The PDK used here is IHP SG13G2 with a modified .lib file: the timing, capacitance and power values were changed, while the .lef, .gds and wire RC files are unchanged. All results below are for the modified .lib, and differ from what the original PDK gives.

### src/rtl/adder_tree_pkg.sv
// rtl/adder_tree_pkg.sv - shared sizing helpers for the pipelined adder tree
package adder_tree_pkg;

    function automatic int tree_levels(input int n_inputs);
        int levels = 0;
        while ((1 << levels) < n_inputs) levels++;
        return levels;
    endfunction

    function automatic int sum_width(input int width, input int n_inputs);
        return width + tree_levels(n_inputs);
    endfunction

    // Number of terms entering reduction level `level` (level 0 sees all operands).
    function automatic int level_terms(input int n_inputs, input int level);
        int terms = n_inputs;
        for (int l = 0; l < level; l++) terms = (terms + 1) / 2;
        return terms;
    endfunction

endpackage

### src/rtl/adder_tree_level.sv
// rtl/adder_tree_level.sv - one registered level of pairwise additions
module adder_tree_level #(
    parameter int IN_TERMS = 2,
    parameter int WIDTH = 9,
    localparam int OUT_TERMS = (IN_TERMS + 1) / 2
) (
    input  logic                       clk,
    input  logic                       rst_n,
    input  logic                       en,
    input  logic                       in_valid,
    input  logic [IN_TERMS*WIDTH-1:0]  in_data,
    output logic                       out_valid,
    output logic [OUT_TERMS*WIDTH-1:0] out_data
);

    logic [OUT_TERMS*WIDTH-1:0] next_data;

    for (genvar k = 0; k < OUT_TERMS; k++) begin : g_term
        if (2 * k + 1 < IN_TERMS) begin : g_pair
            assign next_data[k*WIDTH +: WIDTH] = in_data[2*k*WIDTH +: WIDTH]
                                               + in_data[(2*k+1)*WIDTH +: WIDTH];
        end else begin : g_pass
            // Odd term count: the last term rides through unchanged.
            assign next_data[k*WIDTH +: WIDTH] = in_data[2*k*WIDTH +: WIDTH];
        end
    end

    always_ff @(posedge clk) begin
        if (!rst_n) begin
            out_valid <= 1'b0;
            out_data  <= '0;
        end else if (en) begin
            out_valid <= in_valid;
            out_data  <= next_data;
        end
    end

endmodule

### src/rtl/adder_tree.sv
// rtl/adder_tree.sv - pipelined full-precision adder tree with valid/ready flow control
module adder_tree
    import adder_tree_pkg::*;
#(
    parameter int WIDTH = 8,
    parameter int N_INPUTS = 3,
    parameter int SIGNED = 0,
    localparam int LEVELS = tree_levels(N_INPUTS),
    localparam int SUM_W = sum_width(WIDTH, N_INPUTS)
) (
    input  logic                      i_clk,
    input  logic                      i_rst_n,
    input  logic                      i_valid,
    output logic                      o_ready,
    input  logic [N_INPUTS*WIDTH-1:0] i_operands,
    output logic                      o_valid,
    input  logic                      i_ready,
    output logic [SUM_W-1:0]          o_sum
);

    localparam int BUS_W = N_INPUTS * SUM_W;

    if (WIDTH < 1 || WIDTH > 32) begin : g_bad_width
        $fatal(1, "adder_tree: WIDTH must be in 1..32");
    end
    if (N_INPUTS < 2 || N_INPUTS > 16) begin : g_bad_count
        $fatal(1, "adder_tree: N_INPUTS must be in 2..16");
    end
    if (SIGNED != 0 && SIGNED != 1) begin : g_bad_signed
        $fatal(1, "adder_tree: SIGNED must be 0 or 1");
    end

    logic             en;
    logic [BUS_W-1:0] operands_ext;
    logic [BUS_W-1:0] s0_data;
    logic             s0_valid;
    logic [BUS_W-1:0] stage_data [LEVELS+1];
    logic             stage_valid [LEVELS+1];

    // Widen up front so no level can overflow.
    always_comb begin
        operands_ext = '0;
        for (int k = 0; k < N_INPUTS; k++) begin
            operands_ext[k*SUM_W +: SUM_W] =
                {{LEVELS{(SIGNED != 0) && i_operands[k*WIDTH + WIDTH - 1]}},
                 i_operands[k*WIDTH +: WIDTH]};
        end
    end

    always_ff @(posedge i_clk) begin
        if (!i_rst_n) begin
            s0_valid <= 1'b0;
            s0_data  <= '0;
        end else if (en) begin
            s0_valid <= i_valid;
            if (i_valid) s0_data <= operands_ext;
        end
    end

    assign stage_data[0]  = s0_data;
    assign stage_valid[0] = s0_valid;

    for (genvar l = 0; l < LEVELS; l++) begin : g_level
        localparam int IN_TERMS  = level_terms(N_INPUTS, l);
        localparam int OUT_TERMS = (IN_TERMS + 1) / 2;
        logic [OUT_TERMS*SUM_W-1:0] level_data;

        adder_tree_level #(
            .IN_TERMS (IN_TERMS),
            .WIDTH    (SUM_W)
        ) u_level (
            .clk       (i_clk),
            .rst_n     (i_rst_n),
            .en        (en),
            .in_valid  (stage_valid[l]),
            .in_data   (stage_data[l][IN_TERMS*SUM_W-1:0]),
            .out_valid (stage_valid[l+1]),
            .out_data  (level_data)
        );

        assign stage_data[l+1] = BUS_W'(level_data);
    end

    // Upper bus lanes beyond each level's live terms are zero padding.
    logic unused_lanes;
    always_comb begin
        unused_lanes = 1'b0;
        for (int l = 0; l <= LEVELS; l++) unused_lanes = unused_lanes ^ (^stage_data[l]);
    end

    assign en      = i_ready || !stage_valid[LEVELS];
    assign o_ready = en;
    assign o_valid = stage_valid[LEVELS];
    assign o_sum   = stage_data[LEVELS][SUM_W-1:0];

endmodule

### config.mk
export PLATFORM = ihp-sg13g2
export DESIGN_NAME = adder_tree
export DESIGN_NICKNAME = d
export VERILOG_FILES = /design/src/rtl/adder_tree_pkg.sv /design/src/rtl/adder_tree_level.sv /design/src/rtl/adder_tree.sv
export SDC_FILE = /design/constraint.sdc
export NUM_CORES = 1
export LEC_CHECK = 0
export BUFFER_PORTS_ARGS = -buffer_cell sg13g2_buf_1
export CAP_MARGIN = 20
export CORE_MARGIN = 24
export CORE_UTILIZATION = 55
export CTS_CLUSTER_SIZE = 5
export DETAILED_ROUTE_END_ITERATION = 16
export HOLD_SLACK_MARGIN = 0.12
export LIB_FILES = /design/modified/sg13g2_stdcell_typ_1p20V_25C.lib
export PLACE_DENSITY_LB_ADDON = 0.25
export RECOVER_POWER = 50
export SLEW_MARGIN = 20
export SYNTH_ARGS = -nofsm -noshare
export SYNTH_HDL_FRONTEND = slang
export SYNTH_HIERARCHICAL = 1
export SYNTH_SLANG_ARGS = --single-unit
### constraint.sdc
create_clock -name i_clk -period 3.3 [get_ports i_clk]
set_input_delay 0.66 -clock i_clk [delete_from_list [all_inputs] [get_ports i_clk]]
set_output_delay 0.66 -clock i_clk [all_outputs]
set_load 0.005 [all_outputs]
### ihp-sg13g2_excerpts/config.mk
# From ihp-sg13g2/config.mk (excerpt)
# The design's config.mk overrides what is set with ?=.
export DONT_USE_CELLS += \
sg13g2_lgcp_1 \
sg13g2_sighold \
sg13g2_slgcp_1 \
sg13g2_dfrbp_2
export MIN_ROUTING_LAYER    ?= Metal2
export MAX_ROUTING_LAYER    ?= Metal5
### ihp-sg13g2_excerpts/tech.lef
# From ihp-sg13g2/lef/sg13g2_tech.lef (excerpt)
LAYER Metal2
  TYPE ROUTING ;
  DIRECTION VERTICAL ;
  PITCH 0.48 ;
  WIDTH 0.20 ;
END Metal2
LAYER Metal3
  TYPE ROUTING ;
  DIRECTION HORIZONTAL ;
  PITCH 0.42 ;
  WIDTH 0.20 ;
END Metal3
LAYER Metal4
  TYPE ROUTING ;
  DIRECTION VERTICAL ;
  PITCH 0.48 ;
  WIDTH 0.20 ;
END Metal4
LAYER Metal5
  TYPE ROUTING ;
  DIRECTION HORIZONTAL ;
  PITCH 0.42 ;
  WIDTH 0.20 ;
END Metal5
# From ihp-sg13g2/lef/sg13g2_stdcell.lef (excerpt)
SITE CoreSite
  CLASS CORE ;
  SIZE 0.48 BY 3.78 ;
END CoreSite
### ihp-sg13g2_excerpts/setRC.tcl
# From ihp-sg13g2/setRC.tcl (excerpt)
# kohm/um and pF/um, for estimates until the routed wires are extracted.
set_layer_rc -layer Metal2 -resistance 2.53519E-03 -capacitance 1.69121E-04
set_layer_rc -layer Metal3 -resistance 1.54329E-03 -capacitance 1.82832E-04
set_layer_rc -layer Metal4 -resistance 6.31424E-04 -capacitance 1.66454E-04
set_layer_rc -layer Metal5 -resistance 6.84051E-04 -capacitance 8.57431E-05
set_wire_rc -signal -resistance 2.07259E-03 -capacitance 1.73072E-04
set_wire_rc -clock -resistance 2.48603E-03 -capacitance 1.44812E-04
### ihp-sg13g2_excerpts/modified/cells.lib
/* Modified .lib (not the original IHP SG13G2 values) */
/* An excerpt, not the whole library; the values are the modified ones that the flow read. Cells:
   for some kinds of gate, the type with the most total area after synthesis of the first run. Some
   cells of the worst setup path after layout of the first run are included. Delay tables are given
   for some arcs of that path, cut to the rows and columns near its slews and loads. Further tables
   are examples, with their first few index points only. Other cells, attributes and tables are
   omitted. */
/* /design/modified/sg13g2_stdcell_typ_1p20V_25C.lib (modified) */
library (sg13g2_stdcell_typ_1p20V_25C) {
  delay_model : table_lookup;
  capacitive_load_unit (1,pf);
  leakage_power_unit : "1pW";
  time_unit : "1ns";
  voltage_unit : "1V";
  nom_voltage : 1.2;
  power_lut_template (POWER_7x7ds1) {
    variable_1 : input_transition_time;
    variable_2 : total_output_net_capacitance;
  }
  lu_table_template (TIMING_DELAY_7x7ds1) {
    variable_1 : input_net_transition;
    variable_2 : total_output_net_capacitance;
  }
  power_lut_template (passive_POWER_7x1ds1) {
    variable_1 : input_transition_time;
  }
  cell (sg13g2_a21oi_1) {
    area : 9.072;
    cell_leakage_power : 188.887;
    pin (Y) {
      direction : "output";
      function : "!((A1*A2)+B1)";
      timing () {
        related_pin : "A1";
        timing_sense : negative_unate;
        timing_type : combinational;
        cell_rise (TIMING_DELAY_7x7ds1) {
          index_1 ("0.0186, 0.0966");
          index_2 ("0.001, 0.0234");
          values ( \
            "0.0600451, 0.22874", \
            "0.0929892, 0.270287" \
          );
        }
      }
    }
    pin (A1) {
      direction : "input";
      capacitance : 0.00277281;
      rise_capacitance : 0.00274705;
      fall_capacitance : 0.00279857;
    }
    pin (A2) {
      direction : "input";
      capacitance : 0.00280553;
      rise_capacitance : 0.00284815;
      fall_capacitance : 0.00276291;
    }
    pin (B1) {
      direction : "input";
      capacitance : 0.00264803;
      rise_capacitance : 0.0027129;
      fall_capacitance : 0.00258317;
    }
  }
  cell (sg13g2_and2_1) {
    area : 9.072;
    cell_leakage_power : 214.672;
    pin (X) {
      direction : "output";
      function : "(A*B)";
      timing () {
        related_pin : "A";
        timing_sense : positive_unate;
        timing_type : combinational;
        cell_rise (TIMING_DELAY_7x7ds1) {
          index_1 ("0.0186, 0.0966");
          index_2 ("0.001, 0.0234");
          values ( \
            "0.0623196, 0.126977", \
            "0.092578, 0.15815" \
          );
        }
      }
    }
    pin (A) {
      direction : "input";
      capacitance : 0.00249171;
      rise_capacitance : 0.00249348;
      fall_capacitance : 0.00248993;
    }
    pin (B) {
      direction : "input";
      capacitance : 0.0024854;
      rise_capacitance : 0.00253771;
      fall_capacitance : 0.00243309;
    }
  }
  cell (sg13g2_buf_1) {
    area : 7.2576;
    pin (X) {
      direction : "output";
      function : "A";
      timing () {
        related_pin : "A";
        timing_sense : positive_unate;
        timing_type : combinational;
        cell_fall (TIMING_DELAY_7x7ds1) {
          index_1 ("0.0186, 0.0966, 0.174, 0.3294, 0.6408");
          index_2 ("0.001, 0.0234, 0.039, 0.0648");
          values ( \
            "0.0569142, 0.116522, 0.154196, 0.216181", \
            "0.0923198, 0.153507, 0.191252, 0.253287", \
            "0.113855, 0.176541, 0.214404, 0.276604", \
            "0.143343, 0.210156, 0.247916, 0.310186", \
            "0.182164, 0.256254, 0.294052, 0.356173" \
          );
        }
      }
    }
    pin (A) {
      direction : "input";
      capacitance : 0.00230866;
      rise_capacitance : 0.00233858;
      fall_capacitance : 0.00227873;
    }
  }
  cell (sg13g2_buf_16) {
    area : 45.36;
    cell_leakage_power : 2535.26;
    pin (X) {
      direction : "output";
      function : "A";
    }
    pin (A) {
      direction : "input";
      capacitance : 0.0173909;
      rise_capacitance : 0.0176825;
      fall_capacitance : 0.0170993;
    }
  }
  cell (sg13g2_dfrbpq_1) {
    area : 48.9888;
    cell_leakage_power : 724.933;
    pin (Q) {
      direction : "output";
      function : "IQ";
      timing () {
        related_pin : "CLK";
        timing_sense : non_unate;
        timing_type : rising_edge;
        cell_rise (TIMING_DELAY_7x7ds1) {
          index_1 ("0.0186, 0.0966");
          index_2 ("0.001, 0.0234, 0.039");
          values ( \
            "0.214147, 0.303532, 0.362875", \
            "0.26562, 0.355792, 0.415294" \
          );
        }
      }
    }
    pin (CLK) {
      direction : "input";
      capacitance : 0.00307434;
      rise_capacitance : 0.00329598;
      fall_capacitance : 0.00281577;
      internal_power () {
        rise_power (passive_POWER_7x1ds1) {
          index_1 ("0.0186, 0.0966, 0.174");
          values ( \
            "0.0132562, 0.0127926, 0.0128243" \
          );
        }
      }
    }
    pin (D) {
      direction : "input";
      capacitance : 0.00157578;
      rise_capacitance : 0.00156458;
      fall_capacitance : 0.00158699;
    }
    pin (RESET_B) {
      direction : "input";
      capacitance : 0.00564619;
      rise_capacitance : 0.00565721;
      fall_capacitance : 0.005637;
    }
    ff (IQ,IQN) {
      clear : "RESET_B'";
      clocked_on : "CLK";
      next_state : "D";
    }
  }
  cell (sg13g2_inv_1) {
    area : 5.4432;
    cell_leakage_power : 78.124;
    pin (Y) {
      direction : "output";
      function : "!(A)";
      timing () {
        related_pin : "A";
        timing_sense : negative_unate;
        timing_type : combinational;
        cell_rise (TIMING_DELAY_7x7ds1) {
          index_1 ("0.0186, 0.0966");
          index_2 ("0.001, 0.0234");
          values ( \
            "0.0164518, 0.0679175", \
            "0.0318667, 0.101903" \
          );
        }
      }
    }
    pin (A) {
      direction : "input";
      capacitance : 0.0025807;
      rise_capacitance : 0.00262728;
      fall_capacitance : 0.00253414;
    }
  }
  cell (sg13g2_mux2_1) {
    area : 18.144;
    cell_leakage_power : 455.727;
    pin (X) {
      direction : "output";
      function : "(!S*A0)+(S*A1)";
      timing () {
        related_pin : "A0";
        timing_sense : positive_unate;
        timing_type : combinational;
        cell_rise (TIMING_DELAY_7x7ds1) {
          index_1 ("0.0186, 0.0966");
          index_2 ("0.001, 0.0234, 0.039");
          values ( \
            "0.0590995, 0.111927, 0.145133", \
            "0.0856657, 0.138743, 0.172021" \
          );
        }
      }
    }
    pin (A0) {
      direction : "input";
      capacitance : 0.00247469;
      rise_capacitance : 0.00251248;
      fall_capacitance : 0.00243689;
    }
    pin (A1) {
      direction : "input";
      capacitance : 0.0025673;
      rise_capacitance : 0.00260494;
      fall_capacitance : 0.00252966;
    }
    pin (S) {
      direction : "input";
      capacitance : 0.00449478;
      rise_capacitance : 0.00453597;
      fall_capacitance : 0.00445359;
    }
  }
  cell (sg13g2_nand2_1) {
    area : 7.2576;
    cell_leakage_power : 186.052;
    pin (Y) {
      direction : "output";
      function : "!(A*B)";
      internal_power () {
        related_pin : "B";
        rise_power (POWER_7x7ds1) {
          index_1 ("0.0186, 0.0966");
          index_2 ("0.001, 0.0234, 0.039");
          values ( \
            "0.00329922, 0.00354876, 0.00350701", \
            "0.0030412, 0.00331852, 0.00332731" \
          );
        }
      }
    }
    pin (A) {
      direction : "input";
      capacitance : 0.00236646;
      rise_capacitance : 0.00240066;
      fall_capacitance : 0.00233226;
    }
    pin (B) {
      direction : "input";
      capacitance : 0.00244206;
      rise_capacitance : 0.00253874;
      fall_capacitance : 0.00234536;
    }
  }
  cell (sg13g2_nand2b_1) {
    area : 9.072;
    pin (Y) {
      direction : "output";
      function : "!(!A_N*B)";
      timing () {
        related_pin : "A_N";
        timing_sense : positive_unate;
        timing_type : combinational;
        cell_fall (TIMING_DELAY_7x7ds1) {
          index_1 ("0.0186, 0.0966");
          index_2 ("0.001, 0.0234, 0.039");
          values ( \
            "0.0895899, 0.226921, 0.318554", \
            "0.135647, 0.273826, 0.36568" \
          );
        }
      }
    }
    pin (A_N) {
      direction : "input";
      capacitance : 0.00183859;
      rise_capacitance : 0.00186312;
      fall_capacitance : 0.00181405;
    }
    pin (B) {
      direction : "input";
      capacitance : 0.0024808;
      rise_capacitance : 0.00257784;
      fall_capacitance : 0.00238377;
    }
  }
  cell (sg13g2_nor2_1) {
    area : 7.2576;
    cell_leakage_power : 122.727;
    pin (Y) {
      direction : "output";
      function : "!(A+B)";
      timing () {
        related_pin : "A";
        timing_sense : negative_unate;
        timing_type : combinational;
        cell_rise (TIMING_DELAY_7x7ds1) {
          index_1 ("0.0186, 0.0966");
          index_2 ("0.001, 0.0234");
          values ( \
            "0.0478206, 0.197125", \
            "0.0747961, 0.232606" \
          );
        }
      }
    }
    pin (A) {
      direction : "input";
      capacitance : 0.00377044;
      rise_capacitance : 0.0037351;
      fall_capacitance : 0.00380578;
    }
    pin (B) {
      direction : "input";
      capacitance : 0.00361963;
      rise_capacitance : 0.00371103;
      fall_capacitance : 0.00352822;
    }
  }
  cell (sg13g2_o21ai_1) {
    area : 9.072;
    cell_leakage_power : 187.427;
    pin (Y) {
      direction : "output";
      function : "!((A1+A2)*B1)";
      timing () {
        related_pin : "A1";
        timing_sense : negative_unate;
        timing_type : combinational;
        cell_rise (TIMING_DELAY_7x7ds1) {
          index_1 ("0.0186, 0.0966");
          index_2 ("0.001, 0.0234, 0.039");
          values ( \
            "0.0621626, 0.207973, 0.307815", \
            "0.0886739, 0.23811, 0.338215" \
          );
        }
      }
      internal_power () {
        related_pin : "B1";
        rise_power (POWER_7x7ds1) {
          index_1 ("0.0186, 0.0966, 0.174");
          index_2 ("0.001, 0.0234, 0.039");
          values ( \
            "0.00222672, 0.00290197, 0.00289195", \
            "0.00202507, 0.00259164, 0.00264287", \
            "0.00222003, 0.00240144, 0.00258072" \
          );
        }
      }
    }
    pin (A1) {
      direction : "input";
      capacitance : 0.003911;
      rise_capacitance : 0.00401845;
      fall_capacitance : 0.00380355;
    }
    pin (A2) {
      direction : "input";
      capacitance : 0.0038751;
      rise_capacitance : 0.00409195;
      fall_capacitance : 0.00365825;
    }
    pin (B1) {
      direction : "input";
      capacitance : 0.00372317;
      rise_capacitance : 0.00382756;
      fall_capacitance : 0.00361878;
    }
  }
  cell (sg13g2_or3_1) {
    area : 12.7008;
    cell_leakage_power : 206.05;
    pin (X) {
      direction : "output";
      function : "(A+B+C)";
      timing () {
        related_pin : "A";
        timing_sense : positive_unate;
        timing_type : combinational;
        cell_rise (TIMING_DELAY_7x7ds1) {
          index_1 ("0.0186, 0.0966, 0.174");
          index_2 ("0.001, 0.0234, 0.039");
          values ( \
            "0.0593919, 0.121621, 0.161834", \
            "0.0970066, 0.159599, 0.199775", \
            "0.12258, 0.186177, 0.226318" \
          );
        }
      }
    }
    pin (A) {
      direction : "input";
      capacitance : 0.00274988;
      rise_capacitance : 0.0027611;
      fall_capacitance : 0.00273868;
    }
    pin (B) {
      direction : "input";
      capacitance : 0.00267929;
      rise_capacitance : 0.00271824;
      fall_capacitance : 0.00264033;
    }
    pin (C) {
      direction : "input";
      capacitance : 0.00254726;
      rise_capacitance : 0.00264935;
      fall_capacitance : 0.00244519;
    }
  }
  cell (sg13g2_tiehi) {
    area : 7.2576;
    cell_leakage_power : 94.0671;
    pin (L_HI) {
      direction : "output";
      function : "1";
    }
  }
  cell (sg13g2_xor2_1) {
    area : 14.5152;
    cell_leakage_power : 306.796;
    pin (X) {
      direction : "output";
      function : "(A^B)";
      timing () {
        related_pin : "A";
        timing_sense : non_unate;
        timing_type : combinational;
        cell_rise (TIMING_DELAY_7x7ds1) {
          index_1 ("0.0186, 0.0966, 0.174");
          index_2 ("0.001, 0.0234, 0.039");
          values ( \
            "0.0610752, 0.198294, 0.292274", \
            "0.0908332, 0.232718, 0.327004", \
            "0.109044, 0.261695, 0.356771" \
          );
        }
      }
    }
    pin (A) {
      direction : "input";
      capacitance : 0.00574527;
      rise_capacitance : 0.00581365;
      fall_capacitance : 0.00567688;
    }
    pin (B) {
      direction : "input";
      capacitance : 0.00513561;
      rise_capacitance : 0.00521677;
      fall_capacitance : 0.00505445;
    }
  }
}
# results with the modified .lib
======== Word-level counts from Yosys, hierarchy flattened ========
Cells that the tools add are included.
word-level totals
  register bits after elaboration ......... 55
  output and inout port bits .............. 12
operators by class
  $add $sub $neg .......................... 2
  reduce and logical (&&, ||, !) cells .... 3
operator list
  kind                    count
  adder 10 x 8 -> 10 bit  1
  adder 8 x 8 -> 9 bit    1
  AND reduction 2 bit     1
  zero test 1 bit         1
  logical OR 1 bit        1

======== Longest topological paths before layout ========
Gate-level depths: netlist of the first run.
  word-level depth ........................ 3
  depth in mapped cells ................... 9
  depth with buffers taken out ............ 6

======== Cells and area by module ========
The synthesis of the first run kept the hierarchy.
by module, submodules not included
  module                                 times used  cells an instance  area each (um^2)
  adder_tree_level (g_level[0].u_level)  1           154                2444.0
  adder_tree                             1           116                2161.0
  adder_tree_level (g_level[1].u_level)  1           123                1634.7

======== Least setup slack after synthesis of the first run ========
No wires, ideal clock.
  path kind ............................... input to register
  from .................................... input i_ready
  to ...................................... register g_level[0].u_level.out_data[8]
  setup time .............................. 0.192 ns
  data arrival time ....................... 1.592 ns
  required time ........................... 3.108 ns
  slack ................................... 1.516 ns
  cell stages on the path ................. 7
  cells stage by stage .................... nand2b_1 buf_4 buf_4 buf_1 buf_1 o21ai_1 nor4_2
on the way
  cells in the longest elaborated chain, start to end .. 1
ends and longest elaborated chain
  what                    RTL line                text
  start: declaration      adder_tree.sv:17        input logic i_ready,
  logical OR 1 bit        adder_tree.sv:91        assign en = i_ready || !stage_valid[LEVELS];
  named net o_ready       adder_tree.sv:14        output logic o_ready,
  end signal: assignment  adder_tree_level.sv:34  out_data <= next_data;
  end: declaration        adder_tree_level.sv:13  output logic [OUT_TERMS*WIDTH-1:0] out_data
The timed path passes the listed nets, and every way through them passes these cells.
A chain may end at the register's enable or synchronous reset.

======== Final worst setup path of the first run ========
  from .................................... input i_ready
  to ...................................... output o_ready
on the way
  cells in the longest elaborated chain, start to end .. 1
ends and longest elaborated chain
  what              RTL line
  logical OR 1 bit  adder_tree.sv:91
  end: declaration  adder_tree.sv:14
Every way passes these cells.

======== Use of the excerpt's cells after synthesis of the first run ========
instances and area
  cell                           count  area (um^2)
  dfrbpq_1                       57     2792.4
  o21ai_1                        49     444.5
  nand2_1                        56     406.4
  mux2_1                         17     308.4
  xor2_1                         15     217.7
  and2_1                         23     208.7
  a21oi_1                        20     181.4
  nor2_1                         19     137.9
  buf_16                         2      90.7
  buf_1                          9      65.3
  inv_1                          12     65.3
  or3_1                          4      50.8
  nand2b_1                       5      45.4
  tiehi                          3      21.8
  types not in the excerpt (21)  102    1202.9
  total                          393    6239.6

======== Cell delays on the worst setup path of the routed design of the first run ========
Extracted parasitics: loads include the wires, and delays are computed at the effective capacitance, not at the whole load.
start of the path
  path kind ............................... input to output
  arrival at the input port ............... 0.6600 ns
arcs
  cell      pins      transitions   input wire delay (ns)  slew at the input (ns)  fanout  load capacitance (pF)  cell delay (ns)  arrival at the output (ns)
  buf_1     A -> X    fall -> fall  0.0001                 0.0002                  1       0.0027                 0.0530           0.7131
  nand2b_1  A_N -> Y  fall -> fall  0.0000                 0.0197                  7       0.0241                 0.2316           0.9447
  buf_1     A -> X    fall -> fall  0.0003                 0.2123                  8       0.0341                 0.2103           1.1553
  buf_1     A -> X    fall -> fall  0.0009                 0.1217                  1       0.0106                 0.1257           1.2819
end of the path
  data arrival time ....................... 1.2820 ns
  required time ........................... 2.6400 ns
  slack ................................... 1.3580 ns

# results with the modified .lib
==> summary.txt, run 1 <==
Timing
  – Clock skew: between 0.004 and 0.005 ns
  – Hold slack: slightly above 0.4 ns
  – Slew margin rel.: 88.48%
  – Fin crit share: 58.85%
  – Fmax: between 500 and 600 MHz
  – Setup-failing EPs final: 0
  – Pins over their slew limit: 0
  – Tmin final: ~1.9 ns
  – Max-fanout violation count: 1
  – Hold Vio Cnt, Final: 0
  – Final setup TNS: 0 ns
  – RSZ-0062 raised after global routing: false
  – Least-Margin Pin Slew: just under 0.3 ns

GRT
  – Gr usage total: 6.297%
  – Gr ovfl total: 0
  – Vias in the first global route: 2981
  – Largest net degree at the start of global routing: 17
  – First-pass GRT wire length: 17320 um
  – Metal3 usage: around 9.9%
  – Metal4 Usage GRT: 0%
  – Gr busiest metal: Metal2
  – Antenna violations before repair: 0
  – Metal2 usage: between 10% and 20%

Floorplanning
  – N_taps: 0
  – Die Span X: between 150 and 200 um
  – Initial Util: 57.63%
  – Area of the core: between 10000 and 15000 um2
  – # IOs: 40
  – Die Area: about 24000 um2
  – Site Rows: 27
  – Die height: about 150 um

Finish
  – Final #Nets: 555
  – Share of layout cells above drive strength 1: roughly 5.6%
  – Number of diodes: 0
  – Commonest cells after routing, fill and taps aside: buf_1, dfrbpq_1, tiehi
  – Layout area overhead: 18.61%
  – Post-Layout Inst Area: between 7000 and 8000 um2
  – Most common cell after layout, fill and taps aside: buf_1
  – Post-layout util: 68.36%

Drt
  – First drt pass iteration count: 6
  – Drt drc: 0
  – Via density: roughly 5.5
  – Vias: approximately 2900
  – Final wirelength: 10320 um
  – 1st-iter DRT viols: around 160
  – Routed len/inst: 19.39 um
  – Antenna-violating nets left: 0

Power
  – Flop pwr share: between 50% and 60%
  – Max VDD drop: approximately 0.0032 V
  – P_int: between 2 and 2.5 mW
  – PD cells: between 300 and 400 nW/um2
  – Sw frac: roughly 14%
  – Switch Pwr: 0.3233 mW
  – LEAKAGE: 402.7 nW
  – Combinational power share: 7.8%
  – Clock network fraction of design power: about 40%

Logic synthesis
  – Seq/Total Area, Yosys: between 40% and 50%
  – Area leader, netlist: dfrbpq_1
  – Post-synth design cell area: slightly above 6000 um2
  – Synthesis-stage register bit count: 57
  – Gate count after technology mapping: 393
  – Yosys warnings: 5
  – Top_reg_cell synth: dfrbpq_1
  – Netlist cell types: 35
  – Synth top area share: about 45%
  – Top post-synthesis cells by area: dfrbpq_1, o21ai_1, nand2_1
  – Post-Syn Area per Cell: 15.88 um2

Outcome
  – Failing checks: fanout limit
  – Status: finished with violations

Placement
  – Post-DP Area: approximately 7000 um2
  – DPL Wire Length: around 8100 um
  – RD Place Congestion: between 0.5 and 0.6
  – I/O Buffers: 39

Run
  – Max Cap Viol: 0

Worst setup path
  – Crit path DAT: 1.28 ns
  – RR Startpoint: g_level[0].u_level/out_data[0]$_SDFFE_PN0P_
  – Req. time, crit path: 2.64 ns
  – Crit path kind: input pin to primary output
  – Worst-path fanout max: 8
  – Startpoint type of the worst setup path: input pin
  – Critical path origin: i_ready
  – Critical Path Sink Type: primary output

Min path
  – Worst Hold Class: flip-flop to flip-flop
  – Hold_sp: s0_data[25]$_SDFFE_PN0P_

CTS
  – # Post-CTS Setup Buffers: 0
  – Hold_buf cts: 0
  – Worst-Skew Late Latency: about 0.37 ns
  – H-tree depth: 4
  – Worst-path clk slew: about 0.040 ns
  – CTS Buffer Depth: 2
  – CTS tree: built
  – Inserted Clock Buffers: 17
  – Post-CTS sizing: 0
  – Clk sinks: 57
  – Root Buffer: buf_4
stage by stage:
step / worst slack (ns) / instances / power, mW
6_report: 1.358 / 532 / 2.351
5_1_grt: 1.291 / 532 / 2.428
4_1_cts: 1.355 / 532 / 2.364
3_5_place_dp: 1.238 / 508 / 1.404
3_3_place_gp: 1.298 / 508 / 1.398
2_1_floorplan: 1.516 / 459 / 1.367
sequential cells by signal (all words and copies together), names as in the netlist:
register                   count
g_level.u_level/out_data      30
s0_valid                       1
s0_data                       24
g_level.u_level/out_valid      2
cells in the mapped netlist, types with 3 or more instances:
cell type and number:
dfrbpq_1 57, nand2_1 56, o21ai_1 49, nand4_1 25, and2_1 23, a21oi_1 20, nor2_1 19, mux2_1 17
xor2_1 15, nand3_1 14, xnor2_1 13, inv_1 12, buf_1 9, a21o_1 6, nand2b_1 5, or2_1 5
a21oi_2 4, a221oi_1 4, and3_1 4, buf_2 4, buf_4 4, nor3_1 4, or3_1 4, nor2b_1 3
tiehi 3
power by group through the flow:
stage / Clock (mW) / Sequential (mW) / Combinational, mW
after floorplan: 0 / 1.22 / 0.150
after global routing: 1.01 / 1.22 / 0.203
after CTS: 0.971 / 1.21 / 0.181
after detailed placement: 0 / 1.22 / 0.180
final: 0.957 / 1.21 / 0.182
after global placement: 0 / 1.22 / 0.176
kinds of logic after synthesis:
kind of cell,share of synthesized area (%)
AOI/OAI and AO/OA,13.46
and+or+nand+nor,24.43
muxes,4.943
xor gates and xnor gates,6.514
buffers and inverters,5.438
other,0.4653
DFF,44.75
layout make-up:
| class | count | area (um2) |
|---|---|---|
| flip-flops and latches | 57 | 2792 |
| repair buffers | 69 | 500.8 |
| inverters | 12 | 65.32 |
| tie cells | 70 | 508.0 |
| clock buffers | 24 | 455.4 |
| fillers | 571 | 3426 |
| multi-input cells | 300 | 3079 |
path summary, 6_finish.rpt:
| kind | depth (start not counted) | slack [ns] | endpoint |
|---|---|---|---|
| worst max-delay path | 4 | 1.36 | o_ready |
| worst min-delay path | 2 | 0.41 | s0_data[25]$_SDFFE_PN0P_ |
| worst max register to register | 6 | 1.66 | g_level[1].u_level/out_data[8]$_SDFFE_PN0P_ |
| worst min register to register | 2 | 0.41 | s0_data[25]$_SDFFE_PN0P_ |
per-layer routing:
| layer | up-vias | wire [um] |
|---|---|---|
| Metal1 | 1621 | - |
| Metal2 | 1250 | 5525 |
| Metal3 | 51 | 4486 |
| Metal4 | 0 | 304 |
| Metal5 | - | 0 |
critical path, cell delays in order:
cell,delay [ns]
buf_1,0.05
nand2b_1,0.23
buf_1,0.21
buf_1,0.13
(Power assumes the default switching activity.)
==> inputs of run 2 (changes only) <==
- clock period: 3.3 -> 1.8 ns (I/O delays scaled with it)
# results with the modified .lib
==> summary.txt, run 2 (same netlist as run 1, synthesis figures left out) <==
Floorplanning
  – Die height: 154.5 um
  – Die Area: about 24000 um2
  – Site Rows: 27
  – # IOs: 40
  – Die Span X: ~150 um
  – Initial Util: 57.63%
  – Area of the core: between 10000 and 15000 um2
  – N_taps: 0

Timing
  – Setup-failing EPs final: 0
  – Max-fanout violation count: 1
  – Fin crit share: between 90% and 100%
  – Slew margin rel.: 88.80%
  – RSZ-0062 raised after global routing: false
  – Hold Vio Cnt, Final: 0
  – Hold slack: 0.2023 ns
  – Clock skew: roughly 0.0030 ns
  – Fmax: 613.1 MHz
  – Final setup TNS: 0 ns
  – Pins over their slew limit: 0
  – Tmin final: between 1.5 and 2 ns
  – Least-Margin Pin Slew: between 0.2 and 0.3 ns

Drt
  – Final wirelength: 10140 um
  – Antenna-violating nets left: 0
  – First drt pass iteration count: 4
  – Wl on Metal2: about 5600 um
  – 1st-iter DRT viols: ~130
  – Vias: around 2900
  – Metal4 wire len: between 100 and 150 um
  – Drt drc: 0
  – Via density: ~5.3
  – Routed len/inst: ~19 um
  – Wire length on Metal3: around 4400 um

Power
  – Overall power: ~4.3 mW
  – Combinational power share: approximately 8%
  – Switch Pwr: ~0.58 mW
  – LEAKAGE: between 400 and 500 nW
  – PD cells: around 580 nW/um2
  – Flop pwr share: a little over 50%
  – Sw frac: between 10% and 20%
  – Max VDD drop: around 0.0061 V
  – Clock network fraction of design power: 40.4%
  – P_int: about 3.7 mW

Placement
  – DPL Wire Length: 8171 um
  – I/O Buffers: 39
  – RD Place Congestion: roughly 0.50
  – Placed Instances: 512
  – Post-DP Area: 6987 um2

Finish
  – Post-Layout Inst Area: 7441 um2
  – Number of diodes: 0
  – Share of layout cells above drive strength 1: under 10%
  – Final Non-Filler Cells: ~540
  – Most common cell after layout, fill and taps aside: buf_1
  – Final #Nets: roughly 560
  – Commonest cells after routing, fill and taps aside: buf_1, dfrbpq_1, tiehi
  – Layout area overhead: 19.25%
  – Largest register FFs: 30
  – Largest registers: g_level.u_level/out_data x30, s0_data x24, g_level.u_level/out_valid x2
  – Reg with most FFs: g_level.u_level/out_data

GRT
  – Gr usage total: 6.139%
  – Antenna violations before repair: 0
  – Gr ovfl total: 0
  – Vias in the first global route: ~2900
  – First-pass GRT wire length: about 17000 um
  – Largest net degree at the start of global routing: 17

CTS
  – Inserted Clock Buffers: 17
  – Worst-path clk slew: ~0.030 ns
  – Clk sinks: 57
  – CTS tree: built
  – Post-CTS sizing: 0
  – # Post-CTS Setup Buffers: 0
  – Worst-Skew Late Latency: roughly 0.36 ns
  – Hold_buf cts: 0
  – Root Buffer: buf_4
  – H-tree depth: 4
  – CTS Buffer Depth: 2

Min path
  – Worst Hold Class: input pin to flip-flop
  – Hold_sp: i_operands[12]
  – Min-Delay Path Depth: 3
  – Endpoint, Worst Hold: s0_data[14]$_SDFFE_PN0P_

Worst setup path
  – Startpoint type of the worst setup path: flip-flop
  – Req. time, crit path: ~1.4 ns
  – Crit path DAT: approximately 1.3 ns
  – Worst-path fanout max: 8
  – RR Startpoint: s0_data[1]$_SDFFE_PN0P_
  – Worst reg2reg path depth: 6
  – Crit path kind: flip-flop to primary output
  – Worst R2R End: g_level[0].u_level/out_data[8]$_SDFFE_PN0P_
  – Reg2reg setup slack: ~0.18 ns
  – Critical Path Sink Type: primary output

Outcome
  – Status: finished with violations
  – Failing checks: fanout limit

Run
  – Max Cap Viol: 0
[run 2: cell count changes in the layout (fill, tap and decap cells not counted), sizes merged]
cell,previous run,this run
buf,93,97
[run 2: worst max-delay path, stage by stage (launching register included)]
cell and delay (ns):
dfrbpq_1 0.27, nand2b_1 0.24, buf_2 0.19, buf_4 0.12, buf_1 0.10
[run 2: metrics by stage]
stage	setup slack, ns	util, %
6_report	0.1690	68.73
2_1_floorplan	0.3162	-
3_5_place_dp	0.1963	64.54
3_3_place_gp	0.2687	64.54
5_1_grt	0.03479	68.73
4_1_cts	0.1306	68.74
[run 2: area by class of cell]
type | count | area (um2)
Sequential cell | 57 | 2792
Inverter | 12 | 65.32
Fill cell | 543 | 3386
Clock buffer | 24 | 455.4
Multi-Input combinational cell | 300 | 3079
Tie cell | 70 | 508.0
Timing Repair Buffer | 73 | 540.7
[run 2: power groups by stage]
stage	registers, mW	clock network [mW]	logic [mW]
after floorplan	2.23	0	0.275
after global placement	2.24	0	0.324
after detailed placement	2.24	0	0.333
after CTS	2.22	1.76	0.334
after global routing	2.23	1.83	0.373
final	2.22	1.74	0.336
[run 2: worst max path at each step]
stage	start	depth (start not counted)	slack [ns]	endpoint
2_1_floorplan	i_ready	7	0.32	g_level[0].u_level/out_data[8]$_SDFFE_PN0P_
5_1_grt	s0_data[1]$_SDFFE_PN0P_	6	0.03	g_level[0].u_level/out_data[8]$_SDFFE_PN0P_
3_3_place_gp	i_ready	7	0.27	s0_data[6]$_SDFFE_PN0P_
3_5_place_dp	i_ready	7	0.20	s0_data[5]$_SDFFE_PN0P_
4_1_cts	g_level[1].u_level/out_valid$_SDFFE_PN0P_	4	0.13	o_ready
6_report	g_level[1].u_level/out_valid$_SDFFE_PN0P_	4	0.17	o_ready
[run 2: layer usage]
metal	vias up	part of all wire, %	global-route usage (%)
Metal4	0	1.2	0
Metal5	-	0	0
Metal1	1624	-	-
Metal2	1207	55	15.75
Metal3	31	43	9.512
==> inputs of run 3 (changes only) <==
- CAP_MARGIN: 20 -> 30
- CORE_ASPECT_RATIO: default -> 1.5
# results with the modified .lib
==> summary.txt, run 3 (same netlist as run 1, synthesis figures left out) <==
Floorplanning
  – Die height: approximately 180 um
  – N_taps: 0
  – Area of the core: between 10000 and 15000 um2
  – Die Area: roughly 24000 um2
  – Site Rows: 33
  – Die Span X: roughly 130 um
  – Initial Util: 57.58%
  – # IOs: 40

Worst setup path
  – Worst reg2reg path depth: 6
  – RR Startpoint: g_level[0].u_level/out_data[0]$_SDFFE_PN0P_
  – Req. time, crit path: around 2.0 ns
  – Critical Path Sink Type: flip-flop
  – Reg2reg setup slack: approximately 0.15 ns
  – Startpoint type of the worst setup path: flip-flop
  – Worst-path fanout max: 6
  – Worst stage delay on the critical path: roughly 0.32 ns
  – Crit path DAT: 1.83 ns
  – Crit path top cell by count: o21ai_1
  – Worst path cell trace: a22oi_1 -> o21ai_1 -> a21oi_2 -> o21ai_1 -> a21o_1 -> nand3_1
  – Crit path kind: flip-flop to flip-flop
  – Slowest stage cell, crit path: dfrbpq_1
  – Worst R2R End: g_level[1].u_level/out_data[9]$_SDFFE_PN0P_

Timing
  – RSZ-0062 raised after global routing: false
  – Max-fanout violation count: 1
  – Setup WS post-layout: 0.1471 ns
  – Fin crit share: roughly 90%
  – Tmin final: around 1.7 ns
  – Hold Vio Cnt, Final: 0
  – Pins over their slew limit: 0
  – Final setup TNS: 0 ns
  – Slew margin rel.: 88.72%
  – Least-Margin Pin Slew: ~0.28 ns
  – Clock skew: between 0.004 and 0.005 ns
  – Fmax: just over 600 MHz
  – Setup-failing EPs final: 0
  – Hold slack: approximately 0.20 ns

Outcome
  – Status: finished with violations
  – Failing checks: fanout limit

CTS
  – CTS Buffer Depth: 2
  – # Post-CTS Setup Buffers: 0
  – Worst-path clk slew: 0.03 ns
  – H-tree depth: 4
  – CTS tree: built
  – Inserted Clock Buffers: 17
  – Worst-Skew Late Latency: about 0.36 ns
  – Clk sinks: 57
  – Hold_buf cts: 0
  – Post-CTS sizing: 0
  – Root Buffer: buf_4

Power
  – Overall power: roughly 4.3 mW
  – LEAKAGE: 395.9 nW
  – PD cells: between 500 and 600 nW/um2
  – Max VDD drop: 0.007393 V

Drt
  – Drt drc: 0
  – Via density: between 5 and 6
  – Routed len/inst: roughly 19 um
  – 1st-iter DRT viols: roughly 130
  – First drt pass iteration count: 4
  – Antenna-violating nets left: 0
  – Vias: roughly 2900
  – Final wirelength: around 10000 um

Min path
  – Hold_sp: i_operands[20]
  – Worst Hold Class: input pin to flip-flop
  – Min-Delay Path Depth: 3
  – Endpoint, Worst Hold: s0_data[24]$_SDFFE_PN0P_

GRT
  – Gr ovfl total: 0
  – Antenna violations before repair: 0
  – Gr usage total: 6.435%
  – Vias in the first global route: about 2800
  – Largest net degree at the start of global routing: 17
  – First-pass GRT wire length: about 17000 um

Finish
  – Largest register FFs: 30
  – Most common cell after layout, fill and taps aside: buf_1
  – Final #Nets: approximately 560
  – Number of diodes: 0
  – Fillers: 568
  – Share of layout cells above drive strength 1: under 10%
  – Commonest cells after routing, fill and taps aside: buf_1, dfrbpq_1, tiehi
  – Layout area overhead: 19.42%
  – Largest registers: g_level.u_level/out_data x30, s0_data x24, g_level.u_level/out_valid x2
  – Reg with most FFs: g_level.u_level/out_data

Placement
  – I/O Buffers: 39
  – Place WS: 0.1758 ns
  – RD Place Congestion: about 0.50
  – DPL Wire Length: 8399 um

Run
  – Max Cap Viol: 0
-- run 3: worst max-delay path by stage --
stage,start,end,slack (ns),cells after the start
finish,g_level[0].u_level/out_data[0]$_SDFFE_PN0P_,g_level[1].u_level/out_data[9]$_SDFFE_PN0P_,0.15,6
global route,g_level[0].u_level/out_data[1]$_SDFFE_PN0P_,g_level[1].u_level/out_data[9]$_SDFFE_PN0P_,0.009,6
CTS,s0_data[10]$_SDFFE_PN0P_,g_level[0].u_level/out_data[8]$_SDFFE_PN0P_,0.15,6
detailed placement,g_level[0].u_level/out_data[0]$_SDFFE_PN0P_,g_level[1].u_level/out_data[9]$_SDFFE_PN0P_,0.18,6
global placement,g_level[0].u_level/out_data[0]$_SDFFE_PN0P_,g_level[1].u_level/out_data[9]$_SDFFE_PN0P_,0.22,6
floorplan,i_ready,g_level[0].u_level/out_data[8]$_SDFFE_PN0P_,0.32,7
-- run 3: layout make-up --
type | count | area, um2 | area share [%]
multi-input cells | 300 | 3079 | 41.32
flip-flops and latches | 57 | 2792 | 37.47
repair buffers | 75 | 551.6 | 7.402
tie cells | 70 | 508.0 | 6.818
clock buffers | 24 | 455.4 | 6.112
inverters | 12 | 65.32 | 0.8766
-- run 3: metrics by stage --
| stage | instance area, um2 | cells | utilization [%] |
|---|---|---|---|
| final | 7452 | 538 | 68.76 |
| after detailed placement | 7005 | 514 | 64.64 |
| after global placement | 7005 | 514 | 64.64 |
| after global routing | 7452 | 538 | 68.76 |
| after floorplan | 6719 | 459 | - |
| after CTS | 7461 | 538 | 68.84 |
-- run 3: critical path: cells and delay by family, from the launching register on --
family | cells | cell delay (ns)
compound gates | 5 | 1.07
simple gates | 1 | 0.10
flops | 1 | 0.32
-- run 3: layer usage --
metal   track usage, %  wire length, um
Metal2           18.24             6039
Metal4               0              457
Metal5               0                0
Metal3           8.617             3942
-- run 3: report_power, final --
group	total (mW)	switching, mW	internal (mW)
Combinational	0.337	0.147	0.190
Sequential	2.22	0.0480	2.17
Clock	1.73	0.374	1.35
